## src/rtl/instr_encoder.sv

```systemverilog
// Streaming RV32I instruction encoder: packs decoded fields into 32-bit words
// tagged with sequential byte addresses, with one registered output stage and a bounded run.
module instr_encoder #(
   parameter int unsigned          ADDR_W    = 32,
   parameter logic [ADDR_W-1:0]    BASE_ADDR = '0,
   parameter int unsigned          DEPTH     = 256
) (
   input  logic              clk,
   input  logic              rst_n,
   input  logic              start,
   input  logic              in_valid,
   output logic              in_ready,
   input  logic [2:0]        in_type,
   input  logic [2:0]        in_funct3,
   input  logic              in_alt,
   input  logic [4:0]        in_rd,
   input  logic [4:0]        in_rs1,
   input  logic [4:0]        in_rs2,
   input  logic [31:0]       in_imm,
   output logic              out_valid,
   input  logic              out_ready,
   output logic [31:0]       out_instr,
   output logic [ADDR_W-1:0] out_addr,
   output logic [15:0]       count,
   output logic              done,
   output logic              err
);

   typedef enum logic [1:0] {
      IDLE = 2'd0,
      RUN  = 2'd1,
      FIN  = 2'd2
   } state_t;

   localparam logic [16:0] DEPTH_X = 17'(DEPTH);

   state_t            state, state_nx;
   logic              valid_q;
   logic [31:0]       instr_q;
   logic [ADDR_W-1:0] addr_q;
   logic [15:0]       count_q;
   logic              err_q;

   logic [31:0]       enc;
   logic              misaligned;
   logic              accept;
   logic              out_hs;
   logic [16:0]       count_x;

   // Field packing for each supported instruction class
   always_comb begin
      enc = '0;
      unique case (in_type)
         3'd0: enc = {1'b0, in_alt, 5'b0, in_rs2, in_rs1, in_funct3, in_rd, 7'b0110011};
         3'd1: begin
            if (in_funct3 == 3'b101)
               enc = {1'b0, in_alt, 5'b0, in_imm[4:0], in_rs1, in_funct3, in_rd, 7'b0010011};
            else
               enc = {in_imm[11:0], in_rs1, in_funct3, in_rd, 7'b0010011};
         end
         3'd2: enc = {in_imm[11:0], in_rs1, in_funct3, in_rd, 7'b0000011};
         3'd3: enc = {in_imm[11:5], in_rs2, in_rs1, in_funct3, in_imm[4:0], 7'b0100011};
         3'd4: enc = {in_imm[12], in_imm[10:5], in_rs2, in_rs1, in_funct3,
                      in_imm[4:1], in_imm[11], 7'b1100011};
         3'd5: enc = {in_imm[20], in_imm[10:1], in_imm[11], in_imm[19:12], in_rd, 7'b1101111};
         3'd6: enc = {in_imm[31:12], in_rd, 7'b0110111};
         3'd7: enc = {in_imm[11:0], in_rs1, 3'b000, in_rd, 7'b1100111};
         default: enc = '0;
      endcase
   end

   assign misaligned = ((in_type == 3'd4) || (in_type == 3'd5)) && in_imm[0];
   assign count_x    = {1'b0, count_q};
   assign out_hs     = valid_q && out_ready;

   // A start pulse holds off acceptance so no word is taken and then discarded
   always_comb begin
      in_ready = 1'b0;
      if (state == RUN && !start)
         in_ready = (!valid_q || out_ready) && ((count_x + 17'(valid_q)) < DEPTH_X);
   end

   assign accept = in_valid && in_ready;

   always_comb begin
      state_nx = state;
      if (start) begin
         state_nx = RUN;
      end else begin
         unique case (state)
            IDLE: state_nx = IDLE;
            RUN:  if (out_hs && (count_x + 17'd1 >= DEPTH_X)) state_nx = FIN;
            FIN:  state_nx = FIN;
            default: state_nx = IDLE;
         endcase
      end
   end

   always_ff @(posedge clk or negedge rst_n) begin
      if (!rst_n) state <= IDLE;
      else        state <= state_nx;
   end

   always_ff @(posedge clk or negedge rst_n) begin
      if (!rst_n) begin
         valid_q <= 1'b0;
         instr_q <= '0;
         addr_q  <= BASE_ADDR;
         count_q <= '0;
         err_q   <= 1'b0;
      end else if (start) begin
         valid_q <= 1'b0;
         addr_q  <= BASE_ADDR;
         count_q <= '0;
         err_q   <= 1'b0;
      end else begin
         if (out_hs) begin
            addr_q <= addr_q + ADDR_W'(4);
            if (count_x < DEPTH_X) count_q <= count_q + 16'd1;
         end
         if (accept && misaligned)
            err_q <= 1'b1;
         if (accept && !misaligned) begin
            valid_q <= 1'b1;
            instr_q <= enc;
         end else if (out_hs) begin
            valid_q <= 1'b0;
         end
      end
   end

   // The address register always names the word currently held in the output stage
   assign out_valid = valid_q;
   assign out_instr = instr_q;
   assign out_addr  = addr_q;
   assign count     = count_q;
   assign done      = (state == FIN);
   assign err       = err_q;

endmodule

```

## config.mk

```make
export PLATFORM = ihp-sg13g2
export DESIGN_NAME = instr_encoder
export DESIGN_NICKNAME = d
export VERILOG_FILES = /design/src/rtl/instr_encoder.sv
export SDC_FILE = /design/constraint.sdc
export NUM_CORES = 1
export LEC_CHECK = 0
export BUFFER_PORTS_ARGS = -buffer_cell sg13g2_buf_2
export CORE_MARGIN = 24
export CORE_UTILIZATION = 30
export CTS_CLUSTER_DIAMETER = 120
export DETAILED_ROUTE_END_ITERATION = 8
export SLEW_MARGIN = 20
export SYNTH_ARGS = -nofsm -noshare
export SYNTH_HDL_FRONTEND = slang
export SYNTH_SLANG_ARGS = --single-unit
```

## constraint.sdc

```tcl
create_clock -name clk -period 4.2 [get_ports clk]
set_input_delay 0.84 -clock clk [delete_from_list [all_inputs] [get_ports clk]]
set_output_delay 0.84 -clock clk [all_outputs]
set_load 0.03 [all_outputs]
```

-- Word level (Yosys, flattened, before mapping)
Index checks and enable logic that the tools add are counted.
- input bits: 59
- word-level logic and storage cells: 61
- register bits: 84
- output and inout bits: 84
- reductions and logical operators: 20
- bitwise operators: 1
- $lt $le $gt $ge: 3
- add/sub/neg operators: 4
- muxes and demuxes: 16
- equality and inequality tests: 11
- operators with widths (kind ; number):
    case mux 32 bit (8 select lines) ; 1
    2-to-1 mux 32 bit ; 3
    2-to-1 mux 16 bit ; 3
    adder 32 x 3 -> 32 bit, second input constant ; 1
    adder 16 x 1 -> 17 bit ; 1
    adder 16 x 1 -> 17 bit, second input constant ; 1
    >= comparator 17 x 9 -> 1 bit, second input constant ; 1
    < comparator 17 x 9 -> 1 bit, second input constant ; 1
    adder 16 x 1 -> 16 bit, second input constant ; 1
    < comparator 16 x 9 -> 1 bit, second input constant ; 1
    == test 3 bit, second input constant ; 5
    logical AND 1 bit ; 8
    == test 3 x 2 -> 1 bit, second input constant ; 2
    2-to-1 mux 1 bit ; 6
    nonzero test 2 bit ; 3
    2-to-1 mux 2 bit ; 2
    case mux 2 bit (2 select lines) ; 1
    AND reduction 2 bit ; 2
    == test 3 x 1 -> 1 bit, second input constant ; 1
    logical NOT 1 bit ; 3
    logical NOT 3 bit ; 1
    != test 3 x 2 -> 1 bit, second input constant ; 1
    nonzero test 3 bit ; 1
    == test 2 x 1 -> 1 bit, second input constant ; 1
    other kinds (3) ; 4

-- Depth between registers and ports, before layout
Gate-level depths: netlist of the first run.
- depth after elaboration: 8
- gate-level depth with buffers: 8

-- Worst setup path before layout of the first run
No wires, ideal clock.
- path kind: input-to-output
- start: input start
- end: output in_ready
- slack: 1934 ps
- stages: 4
- path buffers: 1
- data arrival time: 1426 ps
- required time: 3360 ps
- cell sequence: buf_1 > nor2_1 > nand4_1 > a21oi_1
- cells in the longest elaborated chain, start to end: 3
- RTL lines (what ; line ; source):
    start: declaration ; 10 ; input logic start,
    logical NOT 1 bit ; 79 ; if (state == RUN && !start)
    logical AND 1 bit ; 79 ;
    2-to-1 mux 1 bit ; 79 ;
    end: declaration ; 12 ; output logic in_ready,
No other way between the ends.

-- Worst setup path in the final report of the first run
Ends and elaborated chain as after synthesis.

==> results.toml, run 1 <==
[sta]
tightest_slew_ns = 0.480
post-route-min-period_ns = 2.33
slew_headroom_pct = 80.8
setup_viol = 0
fin_tns_setup_ns = 0
final_hold_viol_count = 0
fmax_mhz = 430
timing.final.crit_share_pct = 55.4
rsz0062_at_grt = "false"
skew_ns = 0.00565
drv_fanout = 1
drv_slew = 0

[floorplanning]
start_util_pct = 31.1
fp.dieW_um = 212
taps = 0
die_h_um = 212
pin_count = 143
dieArea_um2 = 45200
core-area_um2 = 26100
num_rows = 42

[cts]
clock_latency_ns = 0.30
post_cts_resized = 0
clock_path_buffers = 2
cts_sinks = 81
numCtsBuffers = 17
cts_tree = "built"
holdBufCountCts = 0
ctsHtreeMaxLevel = 4
cts_setup_buffers = 0
path_clk_slew_ns = 0.03
cts-root-buf = "buf_8"

[setup_path]
cp.depth = 5
crit_chain = "buf_2 > nor2_1 > nand4_1 > a21oi_1 > buf_2"
cp-start-kind = "input port"
slowest_delay_ns = 0.18
crit_top_cell = "buf_2"
crit_end = "in_ready"
startpoint = "start"
cp-end-kind = "primary output"
crit_buf_inv = 2
required_ns = 3.36
cp.arrival_ns = 1.49
cpMaxStageDelayCell = "a21oi_1"
crit_family = "buffers and inverters"
r2r_end = "out_instr[20]"
cp_max_fo = 4
rr_startpoint = "count[9]"
worstRegToRegCells = 7
criticalPathCategory = "input port to primary output"
rrSetupSlack_ns = 2.41

[power_and_ir_drop]
ir_worst_vdd_mv = 2.62
p_int_uw = 1810
netSwitchingFraction_pct = 19.5
seqPwrFrac_pct = 51.0
pwr_density_cell_nw_per_um2 = 220
power.leakage_uw = 1.05
p_sw_uw = 440
power.total_uw = 2250
power_frac_clock_pct = 37.6
combPwrFrac_pct = 11.4

[global_route]
grt_max_degree = 17
grt_pass1_vias = 4149
grt_overflow = 0
grtUsageTotal_pct = 5.63
grt_pass1_wl_mm = 28.9
grt_antenna_before_repair = 0

[placed_design]
dpl_cell_area_um2 = 9400
place.detailed.hpwl_mm = 15.3
io_buffers = 140
gp_congestion = 0.574

[worst_hold_path]
hold_path_class = "flop to flop"
hold_depth = 2

[yosys]
yosysUniqueCellTypes = 31
ys_ff_latch = 81
synth_top_cells_by_area = "dfrbpq_1 (49%), mux2_1 (12%), nor2_1 (4.3%)"
synth_top_cell_area_share_pct = 48.9
seq_area_frac_synth_pct = 48.9
ys.warnings.count = 1
synthCells = 476
yosysTopAreaCell = "dfrbpq_1"
avgSynthCellArea_um2 = 17.1
synth_area_um2 = 8120

[detailed_routing]
dr.first_iter.drc_count = 113
drt-wirelength-per-cell_um = 28.7
drcViolationCount = 0
drt-total-wl_mm = 18.8
drt-pass1-iter-count = 4
drt.antenna.violating_nets = 0
via_per_inst = 5.84
dr_total_vias = 3824

[cells_and_area]
area_growth_pct = 26.1
final_common_cell = "buf_2"
layout_common_cells = "buf_2 (140), dfrbpq_1 (81), mux2_1 (53)"
layout-drive-gt1-share_pct = 24.3
postLayoutCellArea_um2 = 10200
fin_nets = 701
antenna_cells = 0
post-route-util_pct = 39.3

[job]
maxCapViolCount = 0

[status]
violations = "max-fanout violations"
status = "finished, violations left"
## layer usage
| metal | wire length, um | vias to the layer above | track usage, % |
|---|---|---|---|
| Metal1 | - | 2036 | - |
| Metal2 | 9820 | 1743 | 13.5 |
| Metal3 | 8800 | 45 | 9.40 |
| Metal4 | 146 | 0 | 0 |
| Metal5 | 0 | - | 0 |
## sequential cells by signal (all words and copies together) (netlist names)
register / flops
out_valid: 1
err: 1
out_instr: 31
state: 2
out_addr: 30
count: 16
## worst min-delay path: stages, from the launching register on
cell and delay [ns]:
dfrbpq_1 0.18, inv_1 0.03, a21oi_1 0.05
## worst min path at each step
stage,to,startpoint,slack (ns)
floorplan,state[0],state[1],0.32
detailed placement,err,err,0.29
CTS,err,err,0.30
global route,out_instr[1],out_instr[1],0.31
global placement,err,err,0.29
finish,err,err,0.30
## cell type report
cell class              count  area [um2]
clock buffers              17         749
clock inverters            15        81.6
fillers                  1644       15800
inverters                  28         152
multi-input cells         333        3720
flip-flops and latches     81        3970
tie cells                   2        14.5
repair buffers            179        1550
## synth_stat cells (all sizes together)
cell type and number:
nor3 16, a21o 4, nor2 48, a21oi 15, a22oi 2, or2 5
xor2 16, xnor2 11, mux4 1, dfrbpq 81, and2 7, and4 7
inv 28, mux2 53, nand3b 1, nand2 27, nand4 12, nor2b 17
tielo 1, nor4 11, buf 33, nand2b 14, and3 8, nand3 24
a221oi 4, or3 3, o21ai 27
## cell families (layout without fill, tap and decap cells)
| logic type | Yosys count | after routing | synth area share, % |
|---|---|---|---|
| and+or+nand+nor | 200 | 200 | 22.3 |
| DFF | 81 | 81 | 48.9 |
| buffers and inverters | 61 | 239 | 5.25 |
| muxes | 54 | 54 | 12.3 |
| AOI/OAI and AO/OA | 52 | 52 | 6.30 |
| xor gates and xnor gates | 27 | 27 | 4.83 |
| other | 1 | 2 | 0.0894 |
## metrics by stage
step                worst slack (ns)  cells  hold slack (ns)
floorplan                       1.93    477            0.325
global placement                1.86    623            0.290
detailed placement              1.83    623            0.294
CTS                             1.83    655            0.302
global route                    1.76    655            0.313
finish                          1.87    655            0.296
## power by group through the flow
stage | Sequential [uW] | Combinational (uW) | Clock (uW)
2_1_floorplan | 1220 | 88.5 | 0
3_3_place_gp | 1160 | 255 | 0
3_5_place_dp | 1160 | 260 | 0
4_1_cts | 1150 | 260 | 864
5_1_grt | 1160 | 277 | 901
6_report | 1150 | 257 | 847
Power figures use the tool's default switching activity.
==> run 2: changes to the inputs <==
clock period = 2.24 ns   (was 4.2 ns; I/O delays follow)
==> results.toml, run 2 (synthesis gave the netlist of run 1 again) <==
[status]
violations = "max-fanout violations"
status = "finished, violations left"

[power_and_ir_drop]
pwr_density_cell_nw_per_um2 = 411
netSwitchingFraction_pct = 19.3
power.total_uw = 4210
p_int_uw = 3400
p_sw_uw = 813
combPwrFrac_pct = 11.4
power.leakage_uw = 1.05
seqPwrFrac_pct = 51.2
ir_worst_vdd_mv = 3.39
power_frac_clock_pct = 37.5

[global_route]
grt_max_degree = 17
grt_antenna_before_repair = 0
grt_pass1_wl_mm = 27.7
grtUsageTotal_pct = 5.47
grt_pass1_vias = 3953
grt_overflow = 0

[cells_and_area]
layout_common_cells = "buf_2 (142), dfrbpq_1 (81), mux2_1 (53)"
largest_register_ffs = 31
layout-drive-gt1-share_pct = 24.6
final_common_cell = "buf_2"
post-route-util_pct = 39.3
fin_nets = 701
antenna_cells = 0
area_growth_pct = 26.1

[setup_path]
cp.arrival_ns = 1.95
criticalPathCategory = "flop to flop"
required_ns = 2.41
startpoint = "count[10]"
cp-end-kind = "flop"
cp_max_fo = 8
cp-start-kind = "flop"
rr_startpoint = "count[10]"

[detailed_routing]
drt-wirelength-per-cell_um = 28.2
drt.antenna.violating_nets = 0
dr.first_iter.drc_count = 204
metal3_length_mm = 8.56
drcViolationCount = 0
wl_metal2_mm = 9.67
dr_wl_metal4_um = 225
drt-pass1-iter-count = 4
via_per_inst = 5.76
dr_total_vias = 3774
drt-total-wl_mm = 18.5

[cts]
cts_setup_buffers = 0
clock_latency_ns = 0.31
cts_tree = "built"
cts_sinks = 81
holdBufCountCts = 0
post_cts_resized = 0
path_clk_slew_ns = 0.03
ctsHtreeMaxLevel = 4
clock_path_buffers = 2
numCtsBuffers = 17
cts-root-buf = "buf_8"

[sta]
fmax_mhz = 562
setup_ws_ns = 0.459
tightest_slew_ns = 0.503
setup_viol = 0
post-route-min-period_ns = 1.78
drv_fanout = 1
rsz0062_at_grt = "false"
final_hold_viol_count = 0
slew_headroom_pct = 80.0
hold_ws_ns = 0.290
drv_slew = 0
fin_tns_setup_ns = 0
skew_ns = 0.0178
timing.final.crit_share_pct = 79.5

[floorplanning]
taps = 0
fp.dieW_um = 212
die_h_um = 212
dieArea_um2 = 45200
num_rows = 42
pin_count = 143
start_util_pct = 31.1
core-area_um2 = 26100

[placed_design]
place.detailed.hpwl_mm = 15.0
gp_congestion = 0.570
dp_slack_ns = 0.245
io_buffers = 140

[worst_hold_path]
hold_start = "err"
hold_path_class = "flop to flop"

[job]
maxCapViolCount = 0
==> run 2: cell count changes in the layout (fill, tap and decap cells not counted) <==
cell / previous run / this run
buf_2: 140 / 142
buf_1: 39 / 37
==> run 2: final cells by class <==
class	count	area (um2)
tie cells	2	14.5
fillers	1632	15800
inverters	28	152
clock inverters	15	81.6
flip-flops and latches	81	3970
multi-input cells	333	3720
clock buffers	17	749
repair buffers	179	1560
==> run 2: critical path: stages, from the launching register on <==
cell	delay, ns
dfrbpq_1	0.20
nor4_1	0.26
nand4_1	0.14
a21oi_1	0.20
nand3_1	0.42
buf_1	0.27
mux2_1	0.17
==> run 2: path summary, 6_finish.rpt <==
kind / end / slack, ns / cells after the start
setup reg to reg: out_instr[11] / 0.46 / 6
max in group asynchronous: out_addr[14] / 1.31 / 3
min in group asynchronous: out_instr[28] / 0.42 / 1
hold reg to reg: err / 0.29 / 2
setup / recovery: out_instr[11] / 0.46 / 6
hold / removal: err / 0.29 / 2
==> run 2: power groups by stage <==
stage          combinational [uW]  clock [uW]  sequential, uW
2_1_floorplan                 166           0            2280
3_3_place_gp                  477           0            2170
3_5_place_dp                  489           0            2170
4_1_cts                       485        1610            2160
5_1_grt                       516        1680            2170
6_report                      479        1580            2160
==> run 2: stage by stage <==
stage          area [um2]  instances
2_1_floorplan        8120        477
3_5_place_dp         9410        623
4_1_cts             10200        655
6_report            10200        655
3_3_place_gp         9410        623
5_1_grt             10200        655
==> run 2: metal layers <==
layer,share of wire [%],global-route usage [%],vias up
Metal5,0,0,-
Metal4,1.2,0.0680,0
Metal3,46,9.11,49
Metal2,52,13.1,1692
Metal1,-,-,2033
==> run 3: changes to the inputs <==
clock period = 1.8 ns   (was 2.24 ns; I/O delays follow)
==> results.toml, run 3 (synthesis gave the netlist of run 1 again) <==
[status]
status = "finished, violations left"
violations = "max-fanout violations"

[setup_path]
r2r_end = "count[6]"
criticalPathCategory = "flop to primary output"
startpoint = "count[5]"
required_ns = 1.44
cp_max_fo = 7
cp-start-kind = "flop"
worstRegToRegCells = 6
crit_end = "in_ready"
cp.arrival_ns = 1.31
cp-end-kind = "primary output"
rrSetupSlack_ns = 0.16
rr_startpoint = "count[5]"

[global_route]
grt_pass1_wl_mm = 29.1
grtUsageTotal_pct = 5.73
grt_pass1_vias = 4102
grt_max_degree = 17
grt_antenna_before_repair = 0
grt_overflow = 0

[power_and_ir_drop]
p_sw_uw = 1030
p_int_uw = 4240
power.total_uw = 5260
ir_worst_vdd_mv = 5.07
netSwitchingFraction_pct = 19.5
combPwrFrac_pct = 11.6
power_frac_clock_pct = 37.4
pwr_density_cell_nw_per_um2 = 508
power.leakage_uw = 1.04
seqPwrFrac_pct = 51.0

[detailed_routing]
dr_wl_metal4_um = 296
via_per_inst = 5.90
dr.first_iter.drc_count = 171
drt-total-wl_mm = 19.4
topRoutingLayerUsed = "Metal4"
drt-pass1-iter-count = 4
wl_metal2_mm = 10.2
metal3_length_mm = 8.83
drt-wirelength-per-cell_um = 29.1
drt.antenna.violating_nets = 0
drcViolationCount = 0
dr_total_vias = 3922

[sta]
drv_slew = 0
post-route-min-period_ns = 1.67
final_hold_viol_count = 0
setup_ws_ns = 0.135
fmax_mhz = 600
skew_ns = 0.0113
tightest_slew_ns = 0.262
drv_fanout = 1
slew_headroom_pct = 89.6
timing.final.crit_share_pct = 92.5
setup_viol = 0

[worst_hold_path]
hold_path_class = "input port to flop"

[placed_design]
place.detailed.hpwl_mm = 15.7
placedCellCount = 632
dp_slack_ns = 0.145
io_buffers = 140
gp_congestion = 0.567

[cells_and_area]
antenna_cells = 0
final_cells = 665
fillers = 1626
final_common_cell = "buf_2"
layout_common_cells = "buf_2 (143), dfrbpq_1 (81), mux2_1 (53)"
layout-drive-gt1-share_pct = 25.1
fin_nets = 711
largest_register_ffs = 31
area_growth_pct = 27.5

[cts]
cts-root-buf = "buf_8"
numCtsBuffers = 17
cts_tree = "built"
cts_sinks = 81
ctsHtreeMaxLevel = 4
clock_latency_ns = 0.31
path_clk_slew_ns = 0.03
clock_path_buffers = 2

[floorplanning]
num_rows = 42
fp.dieW_um = 212
start_util_pct = 31.1
dieArea_um2 = 45200
taps = 0
die_h_um = 212
core-area_um2 = 26100
pin_count = 143

[job]
maxCapViolCount = 0
[run 3: area by class of cell]
cell class	instances	area [um2]	area share, %
clock buffer	17	749	7.24
clock inverter	15	81.6	0.789
inverter	28	152	1.47
multi-input combinational	333	3720	36.0
sequential	81	3970	38.3
tie	2	14.5	0.140
timing repair buffer	189	1660	16.0
[run 3: power groups by stage]
stage,Sequential [uW],Combinational [uW],Clock [uW]
2_1_floorplan,2840,206,0
3_3_place_gp,2710,601,0
3_5_place_dp,2700,620,0
4_1_cts,2690,614,2010
5_1_grt,2700,653,2090
6_report,2680,608,1970
[run 3: per-stage QoR]
stage	TNS, ns	utilization, %	instance area (um2)	hold WS (ns)
after floorplan	0	-	8120	0.325
after global placement	0	36.4	9500	0.286
after detailed placement	0	36.4	9500	0.292
after CTS	0	39.6	10300	0.237
after global routing	-0.0167	39.7	10300	0.254
final	0	39.7	10300	0.254
[run 3: what timing repair did]
item | in CTS | in global routing
setup endpoints to repair | 0 | 2
setup buffers | 0 | 1
gates resized for setup | 0 | 1
hold buffers | 0 | 0
[run 3: how the worst min path moves through the flow]
stage              start   endpoint  slack [ns]  depth (start not counted)
3_5_place_dp         err        err        0.29                          2
4_1_cts        out_ready  out_valid        0.24                          2
3_3_place_gp         err        err        0.29                          2
2_1_floorplan   state[1]   state[0]        0.32                          3
6_report       out_ready  out_valid        0.25                          2
5_1_grt        out_ready  out_valid        0.25                          2
[run 3: per-layer routing]
| layer | vias to the layer above | global-route usage, % |
|---|---|---|
| Metal5 | - | 0 |
| Metal4 | 0 | 0.0194 |
| Metal3 | 79 | 9.44 |
| Metal2 | 1777 | 13.9 |
| Metal1 | 2066 | - |
[run 3: critical path: stages, from the launching register on]
cell	delay, ns
dfrbpq_1	0.24
nand4_1	0.26
o21ai_1	0.21
a21oi_2	0.13
buf_2	0.15
